$ cat src/rtl/cdb_broadcaster.sv
// Common-data-bus writer: round-robin pick of one completed result per cycle,
// registered broadcast plus one-cycle data/label pulses to every register waiting on the tag.
module cdb_broadcaster #(
    parameter int             N_REQ  = 2,
    parameter int             N_REG  = 3,
    parameter int             W      = 9,
    parameter logic [W-1:0]   NO_TAG = 9'h1FF
) (
    input  logic                 clk,
    input  logic                 rst_n,
    input  logic [N_REQ-1:0]     req_valid,
    input  logic [N_REQ*W-1:0]   req_tag,
    input  logic [N_REQ*W-1:0]   req_data,
    output logic [N_REQ-1:0]     req_ready,
    input  logic [N_REG*W-1:0]   reg_label,
    input  logic [N_REG-1:0]     issue_we,
    output logic                 cdb_valid,
    output logic [W-1:0]         cdb_tag,
    output logic [W-1:0]         cdb_data,
    output logic [N_REG-1:0]     reg_data_we,
    output logic [N_REG-1:0]     reg_label_clr,
    output logic                 bad_tag
);

    localparam int PW = (N_REQ > 1) ? $clog2(N_REQ) : 1;

    logic [PW-1:0]    rrPtr_r;
    logic [PW-1:0]    winIdx_s;
    logic [PW-1:0]    cand_s;
    logic [PW-1:0]    nextPtr_s;
    logic             anyValid_s;
    logic             hit_s;
    logic             stall_s;
    logic             grant_s;
    logic             noTag_s;
    logic [W-1:0]     winTag_s;
    logic [W-1:0]     winData_s;
    logic [N_REG-1:0] match_s;

    // Round-robin winner search, first valid unit at or after rrPtr_r
    always_comb begin
        anyValid_s = 1'b0;
        winIdx_s   = '0;
        cand_s     = '0;
        hit_s      = 1'b0;
        for (int k = 0; k < N_REQ; k++) begin
            cand_s     = PW'((int'(rrPtr_r) + k) % N_REQ);
            hit_s      = req_valid[cand_s] & ~anyValid_s;
            winIdx_s   = hit_s ? cand_s : winIdx_s;
            anyValid_s = anyValid_s | hit_s;
        end
    end

    // Tag compare against every register label, stall and grant decision
    always_comb begin
        winTag_s  = req_tag[int'(winIdx_s) * W +: W];
        winData_s = req_data[int'(winIdx_s) * W +: W];
        match_s   = '0;
        for (int j = 0; j < N_REG; j++) begin
            match_s[j] = (reg_label[j * W +: W] == winTag_s);
        end
        // A register pulsed this cycle must see a low cycle before its next pulse.
        stall_s   = |(match_s & reg_data_we);
        grant_s   = rst_n & anyValid_s & ~stall_s;
        noTag_s   = (winTag_s == NO_TAG);
        nextPtr_s = (winIdx_s == PW'(N_REQ - 1)) ? '0 : winIdx_s + PW'(1);
    end

    // One-hot grant back to the winning unit
    always_comb begin
        req_ready           = '0;
        req_ready[winIdx_s] = grant_s;
    end

    // Broadcast, pulse and pointer registers
    always_ff @(posedge clk) begin
        if (!rst_n) begin
            cdb_valid     <= 1'b0;
            cdb_tag       <= NO_TAG;
            cdb_data      <= '0;
            reg_data_we   <= '0;
            reg_label_clr <= '0;
            bad_tag       <= 1'b0;
            rrPtr_r       <= '0;
        end else begin
            if (grant_s && !noTag_s) begin
                cdb_valid     <= 1'b1;
                cdb_tag       <= winTag_s;
                cdb_data      <= winData_s;
                // A same-cycle rename means the register now waits on a newer producer.
                reg_data_we   <= match_s & ~issue_we;
                reg_label_clr <= match_s & ~issue_we;
            end else begin
                cdb_valid     <= 1'b0;
                reg_data_we   <= '0;
                reg_label_clr <= '0;
            end
            if (grant_s) begin
                rrPtr_r <= nextPtr_s;
            end else begin
                rrPtr_r <= rrPtr_r;
            end
            if (grant_s && noTag_s) begin
                bad_tag <= 1'b1;
            end else begin
                bad_tag <= bad_tag;
            end
        end
    end

endmodule

$ cat config.mk
export PLATFORM = asap7
export DESIGN_NAME = cdb_broadcaster
export DESIGN_NICKNAME = d
export VERILOG_FILES = /design/src/rtl/cdb_broadcaster.sv
export SDC_FILE = /design/constraint.sdc
export NUM_CORES = 1
export LEC_CHECK = 0
export ABC_AREA = 1
export BUFFER_PORTS_ARGS = -buffer_cell BUFx4_ASAP7_75t_R
export CORE_ASPECT_RATIO = 0.8
export CORE_UTILIZATION = 49
export CORNER = TC
export DETAILED_ROUTE_END_ITERATION = 10
export PLACE_DENSITY = 0.88
export RECOVER_POWER = 100
export SLEW_MARGIN = 20
export SYNTH_ARGS = -nofsm -noshare
export SYNTH_HDL_FRONTEND = slang
export SYNTH_SLANG_ARGS = --single-unit
$ cat constraint.sdc
# times in ps, capacitances in fF
create_clock -name clk -period 440 [get_ports clk]
set_input_delay 88 -clock clk [delete_from_list [all_inputs] [get_ports clk]]
set_output_delay 88 -clock clk [all_outputs]
set_load 5 [all_outputs]
==> metrics, run 1 <==
Top delay family on crit path=simple AND/OR/NAND/NOR gates; clk_skew=4.87 ps; Post-Layout Inst Area=59.0 sq um; TritonCTS buffer count=3; dominant synthesized flop cell=DFFHQNx1; setup_tns=-84.1 ps; worst-path fanout max=6; Final ANT Viol Nets=0; Iter 0 DRT Violations=47; M3 Resource Use GR=21.0%; H-tree depth=1; Setup WS pre-CTS=-30.9 ps; Diodes inserted=0; CP max stage delay=72 ps; area of the multi-input gates=a little under 30 sq um; boundary pin count=98; Max-Cap Viols=0; synthesized flop and latch total=24; drt first pass iters=4; GRT overflow=0; CTS sink count=24; GRT Resource Usage Total=9.95%; top cells by count, synth=77 x INVx1, 53 x OAI21x1, 37 x AOI21x1, 37 x NAND2x1, 37 x NOR2x1; maximum VDD drop=roughly 2800 uV; overall routed net length=1.02 mm; area grow syn2layout=40.1%; xor and xnor area share after synthesis=4.99%; Crit-path slowest cell=DFFHQNx1; HP Class=input port to flip-flop; first-pass GRT wire length=1.66 mm; Leak=between 50 and 60 nW; post-route minimum period=slightly below 500 ps; outcome=finished, violations left; syn avg cell area=0.112 sq um; Vias per Instance=6.27; max-slew violations=0; wire per inst=1.72 um; ys async rst share=0%; Post-Syn Nets=about 450; Synth top area share=between 10% and 20%; die width=12.4 um; Worst setup EP type=output pin; setup ws final=-48.1 ps; Synth area leaders=DFFHQNx1 17%, OAI21x1 15%, AOI21x1 10%; # DRC=0; Distinct cells, synth=29; core area=~84 sq um; buffers added on ports=97; share of layout cells above drive strength 1=38.8%; main combinational cell family by area after synthesis=simple AND/OR/NAND/NOR gates; crit share post-route=111%; post-detail-place hpwl=898 um; pin count of the biggest net entering global routing=17; Worst Setup Start Kind=flip-flop; fin nets=600; Placer Congestion=0.596; Critical Path Most Common Cell=NOR2x1; Yosys warnings=1; Hold-fix buffers, CTS=0; worst setup path class=flip-flop to output pin; Worst EP required=352 ps; DIE HEIGHT=10.3 um; Pwr Density=4030 mW/mm^2; M2 usage=between 20% and 30%; Post-Syn Instances=375; Filler cells=381; mapped cell area=42.1 sq um; final setup violation count=2; Fmax=2050 MHz; vias in the first global route=3738; Seq/Total Area, Yosys=between 15 and 20%; Clock Tree Buf Depth=2; post-synthesis simple-gate area fraction=33.6%; GR peak layer=M2; die area=~130 sq um; Via Count=about 3700; Row Count=30; Post-DP Area=57.3 sq um; Reg clk slew, reported paths=~44 ps; Tightest Pin Transition=195 ps; Yosys top cell by area=DFFHQNx1; most frequent cell after synthesis=INVx1; M4 Usage GRT=3.17%; worst path bufs/invs=2; Adder-Cell Fraction of Synth Area=0%; critical path arrival=about 400 ps; Compound-Gate Fraction of Synth Area=31.2%; Initial Util=50.4%; violated checks=negative setup slack; TritonCTS clock tree=done; final hold violations=0; register area=7.00 sq um; RSZ-0062 raised after global routing=true; root buffer cell=BUFx2; crit path cell chain=NAND2x2 > BUFx6f > AOI21x1 > NOR2x1 > XNOR2x2 > NOR2x2 > NAND2x1 > NOR2x1 > AOI21x1 > NAND2x2 > NOR2x1 > BUFx6f; Slew headroom=around 40%; clock network latency to the later pin of the worst-skew pair=a little over 50 ps
area by class of cell:
class / count / share of cell area (%)
Clock inverter: 1 / 0.124
Tap cell: 60 / 2.97
Clock buffer: 3 / 0.371
Inverter: 79 / 5.98
Timing Repair Buffer: 169 / 28.4
Multi-Input combinational cell: 253 / 50.2
Sequential cell: 24 / 11.9
through the flow:
stage          utilization, %  std cells  hold slack [ps]  power [W]
2_1_floorplan               -        375             84.1   0.000160
3_3_place_gp             68.6        576             63.0   0.000204
3_5_place_dp             68.6        576             63.9   0.000206
4_1_cts                  70.1        586             49.5   0.000236
5_1_grt                  70.6        589             47.7   0.000246
6_report                 70.6        589             49.2   0.000238
cell families (layout without fill, tap and decap cells):
group	Yosys count	in the layout
simple gates	129	129
compound gates	111	111
buf+inv	98	252
flops	24	24
xor+xnor	13	13
final timing paths:
| path | cells past startpoint | startpoint | slack [ps] | to |
|---|---|---|---|---|
| worst min register to register | 3 | cdb_data[7] | 63 | cdb_data[7] |
| worst max register to register | 16 | rrPtr_r | 18 | rrPtr_r |
| worst max-delay path | 12 | rrPtr_r | -48 | req_ready[1] |
| worst min-delay path | 2 | rst_n | 49 | cdb_tag[7] |
power breakdown:
group	switching, W	total [W]	internal, W
logic	0.0000732	0.000139	0.0000658
registers	0.00000127	0.0000699	0.0000686
clock network	0.0000209	0.0000290	0.00000809
per-layer routing:
layer / share of wire, % / wire length, um / up-vias
M4: 11 / 116 / 58
M5: 4.5 / 46 / 0
M2: 34 / 341 / 1898
M1: - / - / 1496
M6: 0 / 0 / 0
M3: 50 / 510 / 240
M7: 0 / 0 / -
registers in the layout, summed over array words and instances, names as in the netlist:
| signal | count |
|---|---|
| cdb_tag | 9 |
| bad_tag | 1 |
| reg_label_clr | 3 |
| rrPtr_r | 1 |
| cdb_valid | 1 |
| cdb_data | 9 |
cell usage in the layout (no fill, tap or decap), drive strengths merged:
master,instances
BUF,172
INV,80
OAI21,53
NOR2,41
NAND2,40
AOI21,37
NAND3,26
DFFHQN,24
AND3,12
AO21,10
AOI211,9
XOR2,7
XNOR2,6
NOR3,4
AND2,3
OA21,2
OR3,2
OR4,1
what timing repair did:
action	4_1_cts	5_1_grt
pin swaps	7	7
setup buffers	6	3
endpoints found under the setup margin	2	2
gates resized for setup	8	4
(Power assumes the default switching activity.)
==> inputs of run 2 (changes only) <==
--- a/config.mk
+++ b/config.mk
@@ -8,6 +8,7 @@
 export ABC_AREA = 1
 export BUFFER_PORTS_ARGS = -buffer_cell BUFx4_ASAP7_75t_R
 export CORE_ASPECT_RATIO = 0.8
+export CORE_MARGIN = 0.5
 export CORE_UTILIZATION = 49
 export CORNER = TC
 export DETAILED_ROUTE_END_ITERATION = 10
@@ -17,3 +18,4 @@
 export SYNTH_ARGS = -nofsm -noshare
 export SYNTH_HDL_FRONTEND = slang
 export SYNTH_SLANG_ARGS = --single-unit
+export TNS_END_PERCENT = 30
==> run 2 against run 1 <==
Effect of this change: the flow still finishes with violations (negative setup slack); fmax up 1.9%; die area shrank 17%; count of clock-buffer cells in the layout unchanged; combinational power about the same; first-iteration DRC count increased by 11%; global-route usage grew 1.3 points; clock skew hardly changed; critical path depth unchanged; sequential power about the same; worst hold slack better by 3.2 ps; clock power down 12%; critical path type unchanged; largest power group unchanged.
==> metrics, run 2 (synthesis results as in run 1) <==
outcome=finished, violations left; violated checks=negative setup slack; CP max stage delay=71 ps; worst-path fanout max=5; max layer used=M5; Top delay family on crit path=simple AND/OR/NAND/NOR gates; crit path cell chain=NAND2x2 > BUFx3 > AND3x2 > NOR2x1 > XNOR2x2 > NOR2x1 > NAND2x1 > NOR3x1 > NOR2x2 > NAND2x2 > NOR2x2 > BUFx6f; overall routed net length=925 um; Tightest Pin Transition=roughly 190 ps; Diodes inserted=0; TritonCTS buffer count=3; fin nets=597; Worst setup EP type=output pin; hold depth=2; RSZ-0062 raised after global routing=true; clk_skew=4.85 ps; Setup WS pre-CTS=-46.3 ps; drt first pass iters=4; TritonCTS clock tree=done; Post-Layout Inst Area=~58 sq um; commonest non-fill, non-tap cells in the layout=95 x BUFx4, 77 x INVx1, 60 x BUFx3; Max-Cap Viols=0; first-pass GRT wire length=1.56 mm; die width=11.4 um; M4 wire length=110 um; Final ANT Viol Nets=0; post-detail-place hpwl=818 um; final setup violation count=2; wire per inst=1.58 um; clock network latency to the later pin of the worst-skew pair=49 ps; crit share post-route=109%; Post-DP Area=~58 sq um; buffers added on ports=97; vias in the first global route=3647; post-route minimum period=479 ps; worst path bufs/invs=2; HP Class=input port to flip-flop; most common cell after layout, fill and taps aside=BUFx4; max-slew violations=0; Worst Setup Start Kind=flip-flop; pin count of the biggest net entering global routing=17; GRT overflow=0; Crit path depth=12; setup ws final=-39.0 ps; largest registers=cdb_data x9, cdb_tag x9, reg_label_clr x3; Via Count=3765; Slew headroom=40.3%; Fmax=about 2100 MHz; DIE HEIGHT=between 9 and 10 um; Row Count=30; CTS sink count=24; Placer Congestion=0.582; Iter 0 DRT Violations=52; final hold violations=0; die area=106 sq um; Leak=50.0 nW; worst setup path class=flip-flop to output pin; Pwr Density=between 3000 and 4000 mW/mm^2; root buffer cell=BUFx2; core area=83.5 sq um; R2R cell count=13; H-tree depth=1; area grow syn2layout=38.3%; M3 wire length=463 um; Crit-path slowest cell=DFFHQNx1; # DRC=0; Reg clk slew, reported paths=between 30 and 40 ps; share of layout cells above drive strength 1=37.9%; Final Power=0.000232 W; critical path arrival=391 ps; maximum VDD drop=around 2000 uV; boundary pin count=between 90 and 100; Vias per Instance=6.44; Clock Tree Buf Depth=2; Initial Util=approximately half; WL M2=about 320 um; Worst EP required=approximately 350 ps; GRT Resource Usage Total=between 10% and 20%
## run 2: through the flow
stage	TNS (ps)	utilization, %	std cells	hold WS, ps
after CTS	-66.5	69.9	585	52.2
after global routing	-102	69.7	585	49.8
after global placement	-71.9	68.9	577	62.8
after detailed placement	-81.7	68.9	577	64.5
final	-74.7	69.7	585	52.3
after floorplan	-7.72	-	375	84.1
## run 2: worst paths after layout
check	start	end	slack, ps
worst max-delay path	rrPtr_r	req_ready[1]	-39
worst min-delay path	rst_n	cdb_tag[3]	52
worst max register to register	rrPtr_r	cdb_tag[0]	25
worst min register to register	cdb_data[0]	cdb_data[0]	63
## run 2: final cells by class
type                    instances  area, sq um
fillers                       394         25.3
well taps                      60         1.75
multi-input cells             253         29.4
repair buffers                166         16.3
inverters                      79         3.53
clock buffers                   3        0.219
flip-flops and latches         24         7.00
## run 2: power breakdown
part	internal, W	switching, W	total (W)
sequential	0.0000686	0.00000128	0.0000699
clock	0.00000717	0.0000184	0.0000256
combinational	0.0000647	0.0000721	0.000137
## run 2: layer usage
| layer | up-vias | global-route usage (%) |
|---|---|---|
| M1 | 1490 | - |
| M6 | 0 | 0 |
| M7 | - | 0 |
| M4 | 59 | 2.77 |
| M2 | 1943 | 26.2 |
| M5 | 0 | 1.90 |
| M3 | 273 | 23.4 |
## run 2: timing repair
| item | in CTS | in global routing |
|---|---|---|
| hold buffers | 0 | 0 |
| endpoints found under the setup margin | 2 | 2 |
| gates cloned | 1 | 0 |
| pin swaps | 7 | 1 |
| resized for setup | 8 | 1 |
| setup buffers | 4 | 0 |
==> inputs of run 3 (changes only) <==
--- a/config.mk
+++ b/config.mk
@@ -9,11 +9,12 @@
 export BUFFER_PORTS_ARGS = -buffer_cell BUFx4_ASAP7_75t_R
 export CORE_ASPECT_RATIO = 0.8
 export CORE_MARGIN = 0.5
-export CORE_UTILIZATION = 49
+export CORE_UTILIZATION = 50
 export CORNER = TC
 export DETAILED_ROUTE_END_ITERATION = 10
-export PLACE_DENSITY = 0.88
+export PLACE_DENSITY = 0.86
 export RECOVER_POWER = 100
+export SKIP_CTS_REPAIR_TIMING = 1
 export SLEW_MARGIN = 20
 export SYNTH_ARGS = -nofsm -noshare
 export SYNTH_HDL_FRONTEND = slang
==> constraint.sdc (replaced) <==
# times in ps, capacitances in fF
create_clock -name clk -period 545 [get_ports clk]
set_input_delay 109 -clock clk [delete_from_list [all_inputs] [get_ports clk]]
set_output_delay 109 -clock clk [all_outputs]
set_load 5 [all_outputs]
==> run 3 against run 2 <==
Effect of this change: die area is 1.8% lower; the flow now finishes without violations; critical path depth is 1 higher; routed wire length is 7.7% lower; largest cell class unchanged; cell area is 8.4% lower; global-route usage is 0.86 points lower; clock power is 8.6% lower; setup slack better by 59 ps; combinational power is 29% lower.
==> metrics, run 3 (synthesis results as in run 1) <==
worst setup path class=input port to output pin; Post-Layout Inst Area=53.3 sq um; Iter 0 DRT Violations=86; first-pass GRT wire length=1.41 mm; hold_ws=63.3 ps; final hold violations=0; Diodes inserted=0; final setup violation count=0; TritonCTS clock tree=done; max-slew violations=0; pin count of the biggest net entering global routing=21; Worst setup EP type=output pin; Vias per Instance=6.36; GRT Resource Usage Total=10.4%; Worst Setup Start Kind=input port; setup_tns=0 ps; clk_skew=5.18 ps; Via Count=3396; crit path cell chain=BUFx4 > NAND2x2 > BUFx6f > NAND3x1 > NAND2x1 > XNOR2x2 > NOR2x1 > NAND2x1 > NOR3x1 > NOR2x2 > NAND2x2 > NOR2x1 > BUFx4; Crit path depth=13; die width=11.3 um; clock network latency to the later pin of the worst-skew pair=52 ps; root buffer cell=BUFx2; Max-Cap Viols=0; die area=approximately 100 sq um; outcome=completed; H-tree depth=1; post-detail-place hpwl=~760 um; CTS sink count=24; Pwr Density=3310 mW/mm^2; Filler cells=435; Reg clk slew, reported paths=44 ps; crit share post-route=approximately 96%; worst path bufs/invs=3; Row Count=30; R2R cell count=13; most common cell after layout, fill and taps aside=BUFx4; drt first pass iters=2; GRT overflow=0; Top delay family on crit path=simple AND/OR/NAND/NOR gates; buffers added on ports=a little under 100; largest registers=cdb_data x9, cdb_tag x9, reg_label_clr x3; Post-DP Area=53.3 sq um; maximum VDD drop=1970 uV; Tightest Pin Transition=between 200 and 250 ps; wire per inst=1.60 um; Final Util=64.5%; Slew headroom=26.0%; post-route minimum period=525 ps; Clock Tree Buf Depth=2; Final ANT Viol Nets=0; Placer Congestion=0.594; Leak=43.1 nW; RSZ-0062 raised after global routing=false; Initial Util=approximately 50%; share of layout cells above drive strength 1=between 30% and 40%; Fmax=1910 MHz; TritonCTS buffer count=3; # DRC=0; overall routed net length=approximately 850 um; worst-path fanout max=10; Crit-path slowest cell=XNOR2x2; core area=roughly 83 sq um; hold depth=3; CP max stage delay=between 40 and 50 ps; Worst EP required=436 ps; commonest non-fill, non-tap cells in the layout=97 x BUFx4, 77 x INVx1, 53 x OAI21x1; DIE HEIGHT=9.21 um; fin nets=545; area grow syn2layout=26.7%; vias in the first global route=3338; HP Class=flip-flop to flip-flop; critical path arrival=about 420 ps; boundary pin count=slightly below 100
==> run 3: per-layer routing <==
layer  global-route usage [%]  up-vias  wire length, um  share of wire (%)
M1                          -     1387                -                  -
M2                       25.0     1742              315                 37
M3                       20.4      197              416                 49
M4                       2.14       70               84                9.8
M5                       2.97        0               37                4.3
M6                          0        0                0                  0
M7                          0        -                0                  0
==> run 3: area by class of cell <==
type / instances / area [sq um] / area share (%)
multi-input combinational: 253 / 29.2 / 54.8
tap: 60 / 1.75 / 3.28
clock buffer: 3 / 0.219 / 0.410
timing repair buffer: 114 / 11.6 / 21.7
sequential: 24 / 7.00 / 13.1
clock inverter: 1 / 0.0729 / 0.137
inverter: 79 / 3.50 / 6.56
==> run 3: final timing paths <==
kind / from / end / slack (ps)
max: req_valid[0] / req_ready[1] / 20
min: cdb_data[1] / cdb_data[1] / 63
max reg2reg: rrPtr_r / cdb_tag[3] / 74
min reg2reg: cdb_data[1] / cdb_data[1] / 63
==> run 3: worst reg2reg max path, delay by kind of cell (launching register included) <==
kind	cells	stage delay, ps
simple gates	8	250
buf+inv	2	58
xor+xnor	1	29
compound gates	2	50
flops	1	71
==> run 3: metrics by stage <==
step	power, W	std cells	setup WS, ps
2_1_floorplan	0.000129	375	45.7
3_3_place_gp	0.000155	530	25.3
3_5_place_dp	0.000156	530	20.8
4_1_cts	0.000177	534	20.0
5_1_grt	0.000182	534	5.89
6_report	0.000177	534	20.5
==> run 3: power by group <==
| group | switching (W) | internal (W) |
|---|---|---|
| combinational | 0.0000547 | 0.0000422 |
| clock | 0.0000169 | 0.00000652 |
| sequential | 0.00000103 | 0.0000554 |
| total | 0.0000726 | 0.000104 |
